`config.mk`:
```
export PLATFORM = ihp-sg13g2
export DESIGN_NAME = uart_fifo_periph
export DESIGN_NICKNAME = d
export VERILOG_FILES = /design/src/rtl/uart_fifo_periph.sv
export SDC_FILE = /design/constraint.sdc
export NUM_CORES = 1
export LEC_CHECK = 0
export ABC_AREA = 1
export BUFFER_PORTS_ARGS = -buffer_cell sg13g2_buf_2
export CORE_MARGIN = 24
export CORE_UTILIZATION = 48
export DETAILED_ROUTE_END_ITERATION = 6
export PLACE_DENSITY_LB_ADDON = 0.2
export SLEW_MARGIN = 20
export SYNTH_ARGS = -nofsm -noshare
export SYNTH_HDL_FRONTEND = slang
export SYNTH_SLANG_ARGS = --single-unit
export TNS_END_PERCENT = 100
```
`constraint.sdc`:
```
create_clock -name clk -period 2.6 [get_ports clk]
set_input_delay 0 -clock clk [delete_from_list [all_inputs] [get_ports clk]]
set_output_delay 0 -clock clk [all_outputs]
set_load 0.05 [all_outputs]
```
`src/rtl/uart_fifo_periph.sv`:
```
// Memory-mapped 8N1 UART with TX/RX FIFOs, a run-time baud divisor and a registered level interrupt.
// Both serial FSMs reload their bit timer from the divisor at every bit boundary.
module uart_fifo_periph #(
  parameter int CLK_DIV    = 434,
  parameter int TX_DEPTH   = 8,
  parameter int RX_DEPTH   = 8,
  parameter int DATA_WIDTH = 32
) (
  input  logic                  clk,
  input  logic                  rst_n,
  input  logic                  ce,
  input  logic                  rw,
  input  logic [3:0]            address,
  input  logic [DATA_WIDTH-1:0] data_in,
  output logic [DATA_WIDTH-1:0] data_out,
  output logic                  irq,
  output logic                  tx,
  input  logic                  rx
);
  localparam int TAW = $clog2(TX_DEPTH);
  localparam int RAW = $clog2(RX_DEPTH);
  localparam logic [TAW:0] TX_FULL_CNT = (TAW+1)'(TX_DEPTH);
  localparam logic [RAW:0] RX_FULL_CNT = (RAW+1)'(RX_DEPTH);

  typedef enum logic [1:0] {S_IDLE, S_START, S_DATA, S_STOP} uart_state_t;

  logic [2:0]  r_ctrl;
  logic [15:0] r_div;
  logic        r_overrun, r_frame_err, r_irq;

  logic w_wr, w_rd, w_unused;
  assign w_wr     = ce & rw;
  assign w_rd     = ce & ~rw;
  assign w_unused = ^data_in[DATA_WIDTH-1:16];

  // ---------------- TX FIFO ----------------
  logic [7:0]     r_tx_mem [TX_DEPTH];
  logic [TAW-1:0] r_tx_wp, r_tx_rp;
  logic [TAW:0]   r_tx_count;
  logic           w_tx_full, w_tx_empty, w_tx_push, w_tx_pop;

  assign w_tx_full  = (r_tx_count == TX_FULL_CNT);
  assign w_tx_empty = (r_tx_count == '0);
  // A pop in the same cycle frees a slot, so a write into a full FIFO still lands.
  assign w_tx_push  = w_wr & (address == 4'd0) & (~w_tx_full | w_tx_pop);

  always_ff @(posedge clk) begin
    if (w_tx_push) r_tx_mem[r_tx_wp] <= data_in[7:0];
  end

  always_ff @(posedge clk or negedge rst_n) begin
    if (!rst_n) begin
      r_tx_wp <= '0; r_tx_rp <= '0; r_tx_count <= '0;
    end else begin
      if (w_tx_push) r_tx_wp <= r_tx_wp + 1'b1;
      if (w_tx_pop)  r_tx_rp <= r_tx_rp + 1'b1;
      case ({w_tx_push, w_tx_pop})
        2'b10:   r_tx_count <= r_tx_count + 1'b1;
        2'b01:   r_tx_count <= r_tx_count - 1'b1;
        default: r_tx_count <= r_tx_count;
      endcase
    end
  end

  // ---------------- TX FSM ----------------
  uart_state_t r_tx_state, w_tx_next;
  logic [15:0] r_tx_tmr;
  logic [2:0]  r_tx_bit;
  logic [7:0]  r_tx_shift;
  logic        w_tx_tick;

  assign w_tx_tick = (r_tx_tmr == 16'd0);

  always_comb begin
    w_tx_next = r_tx_state;
    w_tx_pop  = 1'b0;
    case (r_tx_state)
      S_IDLE:  if (!w_tx_empty) begin w_tx_pop = 1'b1; w_tx_next = S_START; end
      S_START: if (w_tx_tick) w_tx_next = S_DATA;
      S_DATA:  if (w_tx_tick && r_tx_bit == 3'd7) w_tx_next = S_STOP;
      S_STOP:  if (w_tx_tick) begin
                 if (!w_tx_empty) begin w_tx_pop = 1'b1; w_tx_next = S_START; end
                 else w_tx_next = S_IDLE;
               end
      default: w_tx_next = S_IDLE;
    endcase
  end

  always_ff @(posedge clk or negedge rst_n) begin
    if (!rst_n) begin
      r_tx_state <= S_IDLE; r_tx_tmr <= '0; r_tx_bit <= '0; r_tx_shift <= 8'hFF;
    end else begin
      r_tx_state <= w_tx_next;
      if (w_tx_pop) begin
        r_tx_tmr   <= r_div - 16'd1;
        r_tx_shift <= r_tx_mem[r_tx_rp];
      end else if (r_tx_state != S_IDLE) begin
        if (w_tx_tick) begin
          r_tx_tmr <= r_div - 16'd1;
          if (r_tx_state == S_START) r_tx_bit <= 3'd0;
          if (r_tx_state == S_DATA) begin
            r_tx_shift <= {1'b1, r_tx_shift[7:1]};
            r_tx_bit   <= r_tx_bit + 1'b1;
          end
        end else begin
          r_tx_tmr <= r_tx_tmr - 16'd1;
        end
      end
    end
  end

  always_comb begin
    case (r_tx_state)
      S_START: tx = 1'b0;
      S_DATA:  tx = r_tx_shift[0];
      default: tx = 1'b1;
    endcase
  end

  // ---------------- RX FIFO ----------------
  logic [7:0]     r_rx_mem [RX_DEPTH];
  logic [RAW-1:0] r_rx_wp, r_rx_rp;
  logic [RAW:0]   r_rx_count;
  logic           w_rx_full, w_rx_empty, w_rx_push_req, w_rx_push, w_rx_pop, w_rx_ovr_set;
  logic [7:0]     r_rx_shift;

  assign w_rx_full    = (r_rx_count == RX_FULL_CNT);
  assign w_rx_empty   = (r_rx_count == '0);
  assign w_rx_pop     = w_rd & (address == 4'd1) & ~w_rx_empty;
  assign w_rx_push    = w_rx_push_req & (~w_rx_full | w_rx_pop);
  assign w_rx_ovr_set = w_rx_push_req & w_rx_full & ~w_rx_pop;

  always_ff @(posedge clk) begin
    if (w_rx_push) r_rx_mem[r_rx_wp] <= r_rx_shift;
  end

  always_ff @(posedge clk or negedge rst_n) begin
    if (!rst_n) begin
      r_rx_wp <= '0; r_rx_rp <= '0; r_rx_count <= '0;
    end else begin
      if (w_rx_push) r_rx_wp <= r_rx_wp + 1'b1;
      if (w_rx_pop)  r_rx_rp <= r_rx_rp + 1'b1;
      case ({w_rx_push, w_rx_pop})
        2'b10:   r_rx_count <= r_rx_count + 1'b1;
        2'b01:   r_rx_count <= r_rx_count - 1'b1;
        default: r_rx_count <= r_rx_count;
      endcase
    end
  end

  // ---------------- RX FSM ----------------
  uart_state_t r_rx_state, w_rx_next;
  logic [15:0] r_rx_tmr;
  logic [2:0]  r_rx_bit;
  logic        r_rx_s1, r_rx_s2, r_rx_hold, w_rx_tick, w_rx_ferr;

  assign w_rx_tick = (r_rx_tmr == 16'd0);

  always_comb begin
    w_rx_next     = r_rx_state;
    w_rx_push_req = 1'b0;
    w_rx_ferr     = 1'b0;
    case (r_rx_state)
      // r_rx_hold keeps a broken frame's low line from restarting reception.
      S_IDLE:  if (!r_rx_s2 && !r_rx_hold) w_rx_next = S_START;
      S_START: if (w_rx_tick) w_rx_next = r_rx_s2 ? S_IDLE : S_DATA;
      S_DATA:  if (w_rx_tick && r_rx_bit == 3'd7) w_rx_next = S_STOP;
      S_STOP:  if (w_rx_tick) begin
                 w_rx_next     = S_IDLE;
                 w_rx_push_req = r_rx_s2;
                 w_rx_ferr     = ~r_rx_s2;
               end
      default: w_rx_next = S_IDLE;
    endcase
  end

  always_ff @(posedge clk or negedge rst_n) begin
    if (!rst_n) begin
      r_rx_s1 <= 1'b1; r_rx_s2 <= 1'b1; r_rx_hold <= 1'b0;
      r_rx_state <= S_IDLE; r_rx_tmr <= '0; r_rx_bit <= '0; r_rx_shift <= '0;
    end else begin
      r_rx_s1    <= rx;
      r_rx_s2    <= r_rx_s1;
      r_rx_state <= w_rx_next;
      if (w_rx_ferr)    r_rx_hold <= 1'b1;
      else if (r_rx_s2) r_rx_hold <= 1'b0;
      if (r_rx_state == S_IDLE) begin
        r_rx_tmr <= {1'b0, r_div[15:1]} - 16'd1;
        r_rx_bit <= 3'd0;
      end else if (w_rx_tick) begin
        r_rx_tmr <= r_div - 16'd1;
        if (r_rx_state == S_DATA) begin
          r_rx_shift <= {r_rx_s2, r_rx_shift[7:1]};
          r_rx_bit   <= r_rx_bit + 1'b1;
        end
      end else begin
        r_rx_tmr <= r_rx_tmr - 16'd1;
      end
    end
  end

  // ---------------- Registers, flags, interrupt ----------------
  logic w_st_wr, w_tx_busy;
  assign w_st_wr   = w_wr & (address == 4'd2);
  assign w_tx_busy = (r_tx_state != S_IDLE);

  always_ff @(posedge clk or negedge rst_n) begin
    if (!rst_n) begin
      r_ctrl <= '0; r_div <= 16'(CLK_DIV);
      r_overrun <= 1'b0; r_frame_err <= 1'b0; r_irq <= 1'b0;
    end else begin
      if (w_wr && address == 4'd3) r_ctrl <= data_in[2:0];
      if (w_wr && address == 4'd4) r_div <= (data_in[15:0] < 16'd4) ? 16'd4 : data_in[15:0];
      if (w_rx_ovr_set)                r_overrun <= 1'b1;
      else if (w_st_wr && data_in[5])  r_overrun <= 1'b0;
      if (w_rx_ferr)                   r_frame_err <= 1'b1;
      else if (w_st_wr && data_in[6])  r_frame_err <= 1'b0;
      r_irq <= (r_ctrl[0] & w_tx_empty & ~w_tx_busy) | (r_ctrl[1] & ~w_rx_empty) |
               (r_ctrl[2] & (r_overrun | r_frame_err));
    end
  end

  assign irq = r_irq;

  always_comb begin
    data_out = '0;
    if (ce) begin
      case (address)
        4'd1:    if (!w_rx_empty) data_out[7:0] = r_rx_mem[r_rx_rp];
        4'd2:    data_out[6:0] = {r_frame_err, r_overrun, w_rx_full, ~w_rx_empty,
                                  w_tx_busy, w_tx_empty, ~w_tx_full};
        4'd3:    data_out[2:0] = r_ctrl;
        4'd4:    data_out[15:0] = r_div;
        default: data_out = '0;
      endcase
    end
  end
endmodule
```
# Word level (Yosys, flattened, before mapping)

Memory sizes are Yosys's and may differ from the RTL's.
Cells that the tools add are included.
W data, S select, Z words.

$add $sub $neg: 14
$lt $le $gt $ge: 1
Equality and inequality tests: 26
Mux-type cells: 53
Bitwise logic cells: 28
Reductions and logical operators: 34

Operators with widths:

| operator                | number |
|---|---|
| $mux W16                | 7 |
| $mux W8                 | 6 |
| $sub A16 B1 Y16 const B | 3 |
| $logic_not A16 Y1       | 2 |
| $reduce_bool A2 Y1      | 12 |
| $add A3 B1 Y3 const B   | 6 |
| $mux W2                 | 9 |
| $mux W1                 | 17 |
| $lt A16 B3 Y1 const B   | 1 |
| $ne A2 B2 Y1 const B    | 8 |
| $pmux W2 S4             | 2 |
| $pmux W4 S2             | 2 |
| $sub A15 B1 Y16 const B | 1 |
| $mux W3                 | 5 |
| $and A1 B1 Y1           | 14 |
| $eq A2 B2 Y1 const B    | 6 |
| $logic_not A4 Y1        | 3 |
| $pmux W3 S4             | 1 |
| $pmux W4 S3             | 1 |
| $reduce_and A4 Y1       | 3 |
| $not A1 Y1              | 9 |
| $add A4 B1 Y4 const B   | 2 |
| $eq A2 B1 Y1 const B    | 4 |
| $eq A4 B2 Y1 const B    | 2 |
| 12 further kinds        | 30 |

Register bits: 103
Memory bits (writable): 128
Memories kept: 2

Memories:

| name     | words | bits a word | read ports | clocked after Yosys merged registers in | write ports | line | text |
|---|---|---|---|---|---|---|---|
| r_rx_mem | 8     | 8           | 1          | 0                                       | 1           | 121  | `logic [7:0] r_rx_mem [RX_DEPTH];` |
| r_tx_mem | 8     | 8           | 1          | 0                                       | 1           | 37   | `logic [7:0] r_tx_mem [TX_DEPTH];` |

# Depth between registers and ports, before layout

Gate-level depths: netlist of the first run.

Word-level depth: 8
Gate-level depth with buffers: 21
Mapped depth without buffers: 21

# Least setup slack after synthesis of the first run

Ideal clock, no wire load.

Path type: reg-to-reg
From: register r_rx_tmr[1]
To: memory r_rx_mem[0][1]
Setup time: 128 ps
Data arrival time: 1981 ps
Path slack: 491 ps
Stages on the path, launching flop included: 21
Buffers on the path: 3
Period minus slack after synthesis: 2109 ps
Cell sequence: dfrbpq_1 -> nor3_2 -> nand2b_2 -> nor2_2 -> nand2b_2 -> nor2_2 -> nand2_2 -> nor2_2 -> nand2_2 -> nor2_2 -> nand2_2 -> nor2_2 -> nand2_2 -> nor3_2 -> nand3_1 -> nor2_1 -> buf_4 -> nand3_1 -> buf_2 -> buf_4 -> o21ai_1

Cells in the longest elaborated chain, start to end: 6

RTL lines:

| item                          | line | text |
|---|---|---|
| start, declared               | 153  | `logic [15:0] r_rx_tmr;` |
| start signal, assigned        | 188  | `r_rx_tmr <= {1'b0, r_div[15:1]} - 16'd1;` |
| start signal, assigned        | 191  | `r_rx_tmr <= r_div - 16'd1;` |
| start signal, assigned        | 197  | `r_rx_tmr <= r_rx_tmr - 16'd1;` |
| $logic_not A16 Y1             | 157  | `assign w_rx_tick = (r_rx_tmr == 16'd0);` |
| $mux W1                       | 168  | `S_STOP: if (w_rx_tick) begin` |
| $mux W1                       | 163  | `case (r_rx_state)` |
| $and A1 B1 Y1                 | 130  | `assign w_rx_push = w_rx_push_req & (~w_rx_full \| w_rx_pop);` |
| $mux W1                       | 134  | `if (w_rx_push) r_rx_mem[r_rx_wp] <= r_rx_shift;` |
| $mux W1 (implied by the code) | 134  |  |
| end, declared                 | 121  |  |

Every way passes these cells.

# Worst setup path after layout of the first run

From: register r_rx_tmr[0]
To: memory r_rx_mem[6][5]

Same word-level chain as after synthesis.

==> results.json, run 1 <==
{
  "area_growth_syn_to_layout_pct": 16.3,
  "die_y_um": 260,
  "p_int_uw": 7900,
  "p_leak_uw": 1.32,
  "cp.arrival_ns": 2.56,
  "power_switching_share_pct": 20.8,
  "start_util_pct": 48.9,
  "cts_tree": "built",
  "vias": 9832,
  "clk_latency_ns": 0.29,
  "fin_nets": 1731,
  "fin_crit_sh_pct": 92.6,
  "hpwl_mm": 30.4,
  "drtPass1Iterations": 4,
  "die_area_um2": 67500,
  "worstMarginPinSlew_ns": 0.426,
  "io_buffers": 42,
  "drive_gt1_share_pct": 8.39,
  "fillCellCount": 2369,
  "finalHoldViolCount": 0,
  "vdd_drop_max_mv": 7.02,
  "p_clk_share_pct": 31.0,
  "drv_cap": 0,
  "remaining_drc_errors": 0,
  "cts_root_buffer": "buf_8",
  "grt_use_total_pct": 7.75,
  "hp-class": "primary input to flop",
  "synth_seq_cells": 231,
  "critPathLaunchType": "flop",
  "syn_avg_cell_area_um2": 15.4,
  "combPwrFrac_pct": 13.7,
  "clkSinkCount": 231,
  "ctsLongestPathBuffers": 3,
  "drv_fanout": 0,
  "tap_cells": 0,
  "clk_pin_slew_ns": 0.03,
  "worstPathRequired_ns": 2.75,
  "ys_types": 36,
  "p_sw_uw": 2080,
  "period_needed_ns": 2.41,
  "ys.warnings.count": 1,
  "drt-total-wl_mm": 39.7,
  "yosysSeqAreaShare_pct": 52.5,
  "finClkSkew_ns": 0.00753,
  "postRouteAntennaNets": 0,
  "seqPwrFrac_pct": 55.3,
  "syn_inst": 1396,
  "drtIter0Drc": 468,
  "wl_metal2_mm": 21.4,
  "worstSetupEndpointType": "flop",
  "finalSetupViolCount": 0,
  "power_uw": 9980,
  "grt_pass1_vias": 10000,
  "die_w_um": 260,
  "wl_metal4_mm": 1.14,
  "io_pins": 75,
  "rsz0062_at_grt": "yes",
  "numCtsBuffers": 38,
  "outcome": "completed",
  "grt_start_max_net_pins": 9,
  "syn_area_um2": 21500,
  "grt_overflow": 0,
  "via_per_inst": 5.81,
  "finalSetupTns_ns": 0,
  "crit_fanout": 8,
  "antennaDiodeCount": 0,
  "maxSlewViolCount": 0,
  "maxSlewHeadroom_pct": 83.0,
  "htreeDepth": 3,
  "row_count": 55,
  "crit_type": "flop to flop",
  "power_density_nw_per_um2": 398,
  "core_um2": 44000,
  "globalplace.congestion": 0.501,
  "grt_pass1_wl_mm": 63.6,
  "fmax_mhz": 415,
  "wl_per_cell_um": 23.5,
  "wl_metal3_mm": 17.2,
  "antenna_found_initial": 0
}
power by group through the flow:
stage | clock, uW | combinational, uW | sequential [uW]
finish | 3090 | 1370 | 5520
global route | 3260 | 1550 | 5550
CTS | 3120 | 1360 | 5520
detailed placement | 0 | 1340 | 5550
global placement | 0 | 1320 | 5540
floorplan | 0 | 1020 | 5510
state kept, by name, summed over array words and instances, names as in the netlist, 4 cells and up:
| name | cells |
|---|---|
| r_rx_mem | 64 |
| r_tx_shift | 8 |
| r_tx_mem | 64 |
| r_tx_count | 4 |
| r_rx_count | 4 |
| r_div | 16 |
| r_rx_shift | 8 |
| r_tx_tmr | 16 |
| r_rx_tmr | 16 |
path summary, 6_finish.rpt:
path / start / to / slack [ns] / cells after the start
max in group asynchronous: rst_n / r_ctrl[2]$_DFFE_PN0P_ / 1.50 / 5
worst min-delay path: ce / r_rx_rp[0]$_DFFE_PN0P_ / 0.05 / 4
worst max register to register: r_rx_tmr[0]$_DFF_PN0_ / r_rx_mem[6][5]$_DFFE_PP_ / 0.19 / 20
worst min register to register: r_rx_s1$_DFF_PN1_ / r_rx_s2$_DFF_PN1_ / 0.20 / 0
worst max-delay path: r_rx_tmr[0]$_DFF_PN0_ / r_rx_mem[6][5]$_DFFE_PP_ / 0.19 / 20
min in group asynchronous: rst_n / r_tx_tmr[5]$_DFFE_PN0P_ / 0.33 / 2
critical path: stages, from the launching register on:
cell and delay [ns]:
dfrbpq_1 0.21, nor3_2 0.14, nand2b_2 0.10, nor2_2 0.08, nand2b_2 0.07, nor2_2 0.09, nand2_2 0.07, nor2_2 0.08
nand2_2 0.07, nor2_2 0.08, nand2_2 0.07, nor2_2 0.10, nand2_2 0.09, nor3_2 0.12, nand3_1 0.16, buf_1 0.11
nor2_2 0.13, buf_1 0.12, nand3_1 0.09, buf_1 0.17, o21ai_1 0.11
final cells by class:
class	instances	area (um^2)	area share [%]
Timing Repair Buffer	193	1690	6.73
Inverter	141	787	3.14
Tie cell	144	1050	4.17
Sequential cell	231	11300	45.2
Multi-Input combinational cell	941	8550	34.1
Clock inverter	1	5.44	0.0217
Clock buffer	41	1660	6.64
what timing repair did:
| item | CTS | global route |
|---|---|---|
| setup buffers | 0 | 5 |
| endpoints found under the hold margin | 26 | 0 |
| hold buffers | 19 | 0 |
| setup endpoints to repair | 0 | 61 |
| resized for setup | 0 | 11 |
through the flow:
step	cells	setup slack [ns]	utilization, %	instance area, um^2	hold WS, ns
2_1_floorplan	1538	0.491	-	22600	0.0508
3_3_place_gp	1626	0.202	52.3	23000	0.116
3_5_place_dp	1626	0.0957	52.3	23000	0.119
4_1_cts	1687	0.0694	56.8	25000	0.0337
5_1_grt	1692	-0.0157	56.9	25000	0.0504
6_report	1692	0.193	56.9	25000	0.0512
cell usage after synthesis, drive strengths merged:
library cell,count,area (um^2)
a21o,9,114
a21oi,61,586
a221oi,13,189
a22oi,26,282
and2,2,18.1
buf,81,882
dfrbpq,231,11300
inv,141,787
mux2,6,109
nand2,249,1870
nand2b,68,628
nand3,98,889
nand3b,4,50.8
nand4,7,76.2
nor2,97,737
nor2b,5,45.4
nor3,15,172
nor4,6,76.2
o21ai,238,2160
tiehi,1,7.26
tielo,1,7.26
xnor2,35,508
xor2,2,29.0
kinds of logic (layout without fill, tap and decap cells):
logic type,Yosys count,count (layout),share of synthesized area [%]
AO/OA/AOI/OAI,347,347,15.5
XOR/XNOR,37,37,2.49
buffers and inverters,222,376,7.75
flip-flops,231,231,52.5
multiplexers,6,6,0.505
other,2,144,0.0674
AND/OR/NAND/NOR,551,551,21.2
placed cells by master, fill, tap and decap left out, types with 6 or more instances in the layout:
cell type	count
a22oi_1	26
nand2b_1	66
a21o_1	9
buf_2	54
nor3_1	10
dfrbpq_1	231
a221oi_1	13
a21oi_2	6
tielo	16
buf_1	118
tiehi	128
buf_8	9
nor2_1	86
nand2_1	232
a21oi_1	55
o21ai_1	238
nand4_1	7
mux2_1	6
dlygate4sd3_1	19
nand3_1	98
inv_1	139
nor2_2	11
xnor2_1	35
nand2_2	17
buf_16	32
per-layer routing:
| metal | part of all wire (%) | global-route usage [%] |
|---|---|---|
| Metal2 | 54 | 19.0 |
| Metal4 | 2.9 | 0.272 |
| Metal5 | 0 | 0 |
| Metal3 | 43 | 12.4 |
Note: power is estimated with default switching activity, not from simulation.
==> run 2, diff against run 1 <==
--- a/config.mk
+++ b/config.mk
@@ -6,10 +6,11 @@
 export NUM_CORES = 1
 export LEC_CHECK = 0
 export ABC_AREA = 1
-export BUFFER_PORTS_ARGS = -buffer_cell sg13g2_buf_2
+export BUFFER_PORTS_ARGS = -buffer_cell sg13g2_buf_4
 export CORE_MARGIN = 24
 export CORE_UTILIZATION = 48
 export DETAILED_ROUTE_END_ITERATION = 6
+export MAX_ROUTING_LAYER = Metal4
 export PLACE_DENSITY_LB_ADDON = 0.2
 export SLEW_MARGIN = 20
 export SYNTH_ARGS = -nofsm -noshare
==> constraint.sdc (replaced) <==
create_clock -name clk -period 2.6 [get_ports clk]
set_input_delay 0.26 -clock clk [delete_from_list [all_inputs] [get_ports clk]]
set_output_delay 0.26 -clock clk [all_outputs]
set_load 0.05 [all_outputs]
==> run 2 against run 1 <==
Non-clock buffer count down 15. Global-route usage up 2.8 points. Largest power group unchanged. Critical path type unchanged. Critical path depth down 1. Combinational power about the same. Via count down 2.4%. Utilization down 0.066 points.
==> results.json, run 2 (same netlist as run 1, synthesis figures left out) <==
{
  "finalHoldViolCount": 0,
  "cp.arrival_ns": 2.57,
  "htreeDepth": 3,
  "grt_pass1_vias": 9837,
  "hold_buffers": 0,
  "globalplace.congestion": 0.620,
  "drt-total-wl_mm": 39.7,
  "power_density_nw_per_um2": 399,
  "tap_cells": 0,
  "final_common_cell": "o21ai_1",
  "core_um2": 44000,
  "finalSetupViolCount": 0,
  "post_dp_cell_area_um2": 23200,
  "finalSetupTns_ns": 0,
  "row_count": 55,
  "die_w_um": 260,
  "clk_latency_ns": 0.30,
  "drv_cap": 0,
  "critPathLaunchType": "flop",
  "via_per_inst": 5.72,
  "critPathBufInv": 2,
  "wl_metal4_um": 801,
  "antennaDiodeCount": 0,
  "p_leak_uw": 1.32,
  "crit-reg2reg-launch": "r_rx_tmr[0]$_DFF_PN0_",
  "biggestRegsByFlops": "r_rx_mem: 64 flops, r_tx_mem: 64 flops",
  "wl_metal2_mm": 21.3,
  "grt_use_total_pct": 10.6,
  "seqPwrFrac_pct": 55.4,
  "period_needed_ns": 2.41,
  "fmax_mhz": 415,
  "maxSlewViolCount": 0,
  "worstMarginPinSlew_ns": 0.417,
  "hp-class": "primary input to flop",
  "slowest_delay_ns": 0.23,
  "path_cells": "nor3_2 > nand2b_2 > nor2_2 > nand2b_2 > nor2_2 > nand2_2 > nor2_2 > nand2_2 > nor2_2 > nand2_2 > nor2_2 > nand2_2 > nor3_2 > nand3_1 > buf_2 > nor4_2 > nand2_2 > buf_2 > o21ai_1",
  "p_int_uw": 7890,
  "finalInstanceArea_um2": 25000,
  "holdPathEnd": "r_rx_s1$_DFF_PN1_",
  "finClkSkew_ns": 0.00756,
  "clk_pin_slew_ns": 0.02,
  "wl_per_cell_um": 23.6,
  "worstHoldStart": "rx",
  "postRouteAntennaNets": 0,
  "fin_crit_sh_pct": 92.8,
  "highest_layer": "Metal4",
  "vias": 9592,
  "maxSlewHeadroom_pct": 83.4,
  "drtIter0Drc": 414,
  "rrSetupSlack_ns": 0.19,
  "cts_root_buffer": "buf_8",
  "area_growth_syn_to_layout_pct": 16.2,
  "grt_pass1_wl_mm": 62.4,
  "die_y_um": 260,
  "hold_slack_ns": 0.0956,
  "ff2ff_path_depth": 19,
  "p_sw_uw": 2090,
  "grt_overflow": 0,
  "power_switching_share_pct": 20.9,
  "rr_endpoint": "r_rx_mem[3][4]$_DFFE_PP_",
  "remaining_drc_errors": 0,
  "crit_type": "flop to flop",
  "drv_fanout": 0,
  "ctsLongestPathBuffers": 3,
  "io_pins": 75,
  "fin_nets": 1716,
  "drtPass1Iterations": 4,
  "slowest_stage": "nor4_2",
  "final_core_util_pct": 56.9,
  "antenna_found_initial": 0,
  "clkSinkCount": 231,
  "die_area_um2": 67500,
  "combPwrFrac_pct": 13.6,
  "worstPathRequired_ns": 2.76,
  "wl_metal3_mm": 17.6,
  "numCtsBuffers": 38,
  "layout_common_cells": "o21ai_1 (238), nand2_1 (232), dfrbpq_1 (231), inv_1 (139), tiehi (128)",
  "crit_fanout": 8,
  "outcome": "completed",
  "hpwl_mm": 30.5,
  "drive_gt1_share_pct": 8.65,
  "vdd_drop_max_mv": 5.97,
  "worstHoldPathCells": 2,
  "p_clk_share_pct": 31.0,
  "cts_tree": "built",
  "grt_start_max_net_pins": 9,
  "io_buffers": 42,
  "start_util_pct": 48.9,
  "critPathTopFamily": "simple AND/OR/NAND/NOR gates",
  "worstSetupEndpointType": "flop"
}
-- run 2: final cells by class --
type                    instances  area, um^2
clock inverters                 1        5.44
flip-flops and latches        231       11300
multi-input cells             941        8550
clock buffers                  41        1660
fillers                      2386       19000
tie cells                     144        1050
inverters                     141         787
repair buffers                178        1650
-- run 2: power by group through the flow --
stage                     registers [uW]  clock network (uW)  logic, uW
after global placement              5550                   0       1320
after global routing                5560                3270       1530
after CTS                           5530                3130       1350
after floorplan                     5510                   0       1020
final                               5530                3100       1360
after detailed placement            5560                   0       1340
-- run 2: how the worst max path moves through the flow --
stage / start / to / slack [ns] / cells past startpoint
after floorplan: r_rx_tmr[1]$_DFF_PN0_ / r_rx_mem[0][1]$_DFFE_PP_ / 0.49 / 20
after global placement: r_rx_tmr[0]$_DFF_PN0_ / r_rx_mem[2][5]$_DFFE_PP_ / 0.21 / 19
after detailed placement: r_rx_tmr[1]$_DFF_PN0_ / r_rx_mem[2][7]$_DFFE_PP_ / 0.13 / 19
after CTS: r_rx_tmr[0]$_DFF_PN0_ / r_rx_mem[2][7]$_DFFE_PP_ / 0.11 / 19
after global routing: r_tx_tmr[0]$_DFFE_PN0P_ / r_tx_mem[1][2]$_DFFE_PP_ / -0.01 / 17
final: r_rx_tmr[0]$_DFF_PN0_ / r_rx_mem[3][4]$_DFFE_PP_ / 0.19 / 19
-- run 2: metrics by stage --
step	setup slack (ns)	instances	total power, uW
after floorplan	0.491	1538	6520
after global placement	0.206	1626	6870
after detailed placement	0.126	1626	6900
after CTS	0.110	1668	10000
after global routing	-0.0121	1677	10400
final	0.188	1677	9980
-- run 2: repair_timing --
| action | in CTS | in global routing |
|---|---|---|
| setup endpoints to repair | 0 | 69 |
| gates resized for setup | 0 | 15 |
| setup buffers | 0 | 10 |
-- run 2: per-layer routing --
metal   vias up  track usage [%]
Metal4        0            0.152
Metal3      119             12.3
Metal1     5216                -
Metal5        -                -
Metal2     4257             18.8
==> run 3, diff against run 2 <==
--- a/config.mk
+++ b/config.mk
@@ -8,8 +8,9 @@
 export ABC_AREA = 1
 export BUFFER_PORTS_ARGS = -buffer_cell sg13g2_buf_4
 export CORE_MARGIN = 24
-export CORE_UTILIZATION = 48
+export CORE_UTILIZATION = 30
 export DETAILED_ROUTE_END_ITERATION = 6
+export GPL_TIMING_DRIVEN = 0
 export MAX_ROUTING_LAYER = Metal4
 export PLACE_DENSITY_LB_ADDON = 0.2
 export SLEW_MARGIN = 20
==> run 3 against run 2 <==
Critical path depth up 1. First-iteration DRC count rose by 17%. Critical path type unchanged. Wire length grew 30%. Die area grew 48%. Critical endpoint is now r_tx_mem[0][3]$_DFFE_PP_. Clock skew grew 0.0029 ns.
==> results.json, run 3 (same netlist as run 1, synthesis figures left out) <==
{
  "outcome": "completed",
  "finalSetupTns_ns": 0,
  "wl_per_cell_um": 29.2,
  "io_pins": 75,
  "die_w_um": 316,
  "busiest_layer": "Metal2",
  "area_growth_syn_to_layout_pct": 21.4,
  "hold_buffers": 0,
  "crit_fanout": 8,
  "drtPass1Iterations": 5,
  "path_cells": "nor2_2 > nand3_1 > nor3_2 > nand3_1 > nor3_2 > nand3_1 > nor3_2 > nand3_1 > buf_4 > nand2_2 > nand2_2 > nand2_2 > nand2_2 > inv_4 > buf_8 > nand4_1 > buf_4 > buf_8 > buf_1 > o21ai_1",
  "post_dp_cell_area_um2": 23800,
  "remaining_drc_errors": 0,
  "holdPathEnd": "r_rx_s1$_DFF_PN1_",
  "finalSetupViolCount": 0,
  "core_um2": 70900,
  "htreeDepth": 3,
  "rr_endpoint": "r_tx_mem[0][3]$_DFFE_PP_",
  "final_common_cell": "o21ai_1",
  "biggestRegsByFlops": "r_rx_mem: 64 flops, r_tx_mem: 64 flops",
  "p_leak_uw": 2.92,
  "clkSinkCount": 231,
  "hold_slack_ns": 0.0852,
  "cp.arrival_ns": 2.57,
  "hpwl_mm": 40.2,
  "clk_latency_ns": 0.31,
  "die_area_um2": 99800,
  "drv_fanout": 0,
  "finalInstanceArea_um2": 26100,
  "grt_overflow": 0,
  "vias": 10300,
  "grt_use_total_pct": 9.27,
  "ff2ff_path_depth": 20,
  "fin_nets": 1798,
  "slowest_stage": "dfrbpq_2",
  "drv_cap": 0,
  "drtIter0Drc": 484,
  "rrSetupSlack_ns": 0.20,
  "grt_pass1_wl_mm": 75.8,
  "crit_type": "flop to flop",
  "power_density_nw_per_um2": 389,
  "use_metal3_pct": 11.0,
  "antennaDiodeCount": 0,
  "fin_crit_sh_pct": 92.5,
  "crit-reg2reg-launch": "r_tx_tmr[0]$_DFFE_PN0P_",
  "power_uw": 10200,
  "fmax_mhz": 416,
  "drive_gt1_share_pct": 10.7,
  "via_per_inst": 5.85,
  "clk_pin_slew_ns": 0.03,
  "finClkSkew_ns": 0.0105,
  "numCtsBuffers": 38,
  "vdd_drop_max_mv": 5.04,
  "p_sw_uw": 2230,
  "worstSetupEndpointType": "flop",
  "worstPathRequired_ns": 2.77,
  "slowest_delay_ns": 0.19,
  "pre_cts_ws_ns": -0.495,
  "power_switching_share_pct": 21.9,
  "maxSlewHeadroom_pct": 83.9,
  "layout_common_cells": "o21ai_1 (238), nand2_1 (232), dfrbpq_1 (227), buf_1 (163), inv_1 (138)",
  "grt_start_max_net_pins": 9,
  "grt_pass1_vias": 10600,
  "critPathLaunchType": "flop",
  "worst_slack_ns": 0.196,
  "drt-total-wl_mm": 51.4,
  "worstHoldStart": "rx",
  "finalHoldViolCount": 0,
  "globalplace.congestion": 0.581,
  "period_needed_ns": 2.40,
  "io_buffers": 42,
  "ctsLongestPathBuffers": 3,
  "antenna_found_initial": 0,
  "tap_cells": 0,
  "hp-class": "primary input to flop",
  "metal4_usage_pct": 0.184,
  "postRouteAntennaNets": 0,
  "cts_root_buffer": "buf_8",
  "worstHoldPathCells": 2,
  "use_metal2_pct": 16.1,
  "row_count": 70,
  "die_y_um": 316,
  "seqPwrFrac_pct": 54.3,
  "combPwrFrac_pct": 14.8,
  "p_clk_share_pct": 30.9,
  "rsz0062_at_grt": "yes",
  "p_int_uw": 7930,
  "cts_tree": "built",
  "start_util_pct": 30.4,
  "worstMarginPinSlew_ns": 0.404,
  "maxSlewViolCount": 0
}
==> run 3: cell count changes in the layout (fill, tap and decap cells not counted), sizes merged <==
cell	previous run	this run
buf	219	301
==> run 3: worst max-delay path by stage <==
stage                                 start                  endpoint  slack, ns  cells after the start
finish              r_tx_tmr[0]$_DFFE_PN0P_  r_tx_mem[0][3]$_DFFE_PP_       0.20                     20
global route        r_tx_tmr[0]$_DFFE_PN0P_  r_tx_mem[0][7]$_DFFE_PP_      -0.05                     20
CTS                   r_rx_tmr[1]$_DFF_PN0_  r_rx_mem[7][1]$_DFFE_PP_       0.01                     21
detailed placement  r_tx_tmr[0]$_DFFE_PN0P_  r_tx_mem[7][3]$_DFFE_PP_      -0.50                     19
global placement    r_tx_tmr[0]$_DFFE_PN0P_  r_tx_mem[7][7]$_DFFE_PP_      -0.07                     17
floorplan             r_rx_tmr[1]$_DFF_PN0_  r_rx_mem[0][1]$_DFFE_PP_       0.49                     20
==> run 3: layout make-up <==
class	count	area, um^2
Fill cell	4597	44700
Sequential cell	231	11300
Multi-Input combinational cell	941	8550
Timing Repair Buffer	180	1870
Clock buffer	41	1660
Tie cell	144	1050
Buffer	80	902
Inverter	141	789
Clock inverter	1	5.44
==> run 3: power groups by stage <==
stage	clock network (uW)	registers [uW]	logic, uW
after floorplan	0	5510	1020
after global placement	0	5550	1400
after detailed placement	0	5550	1460
after CTS	3190	5520	1480
after global routing	3320	5550	1690
final	3140	5520	1500
==> run 3: metal layers <==
| metal | wire, um | vias up |
|---|---|---|
| Metal3 | 22900 | 172 |
| Metal5 | 0 | - |
| Metal1 | - | 5381 |
| Metal2 | 27100 | 4738 |
| Metal4 | 1370 | 0 |
==> run 3: through the flow <==
stage / cells / utilization, %
after global placement: 1580 / 32.7
after floorplan: 1538 / -
after detailed placement: 1664 / 33.6
after global routing: 1759 / 36.9
final: 1759 / 36.9
after CTS: 1723 / 36.1
==> run 3: critical path, delay by kind of cell, from the launching register on <==
family	cells	cell delay [ns]
flip-flops	1	0.19
AO/OA/AOI/OAI	1	0.12
AND/OR/NAND/NOR	13	1.36
buffers and inverters	6	0.58
==> run 3: what timing repair did <==
| item | in CTS | in global routing |
|---|---|---|
| gates resized for setup | 11 | 43 |
| pin swaps | 16 | 24 |
| setup endpoints to repair | 162 | 151 |
| setup buffers | 17 | 39 |
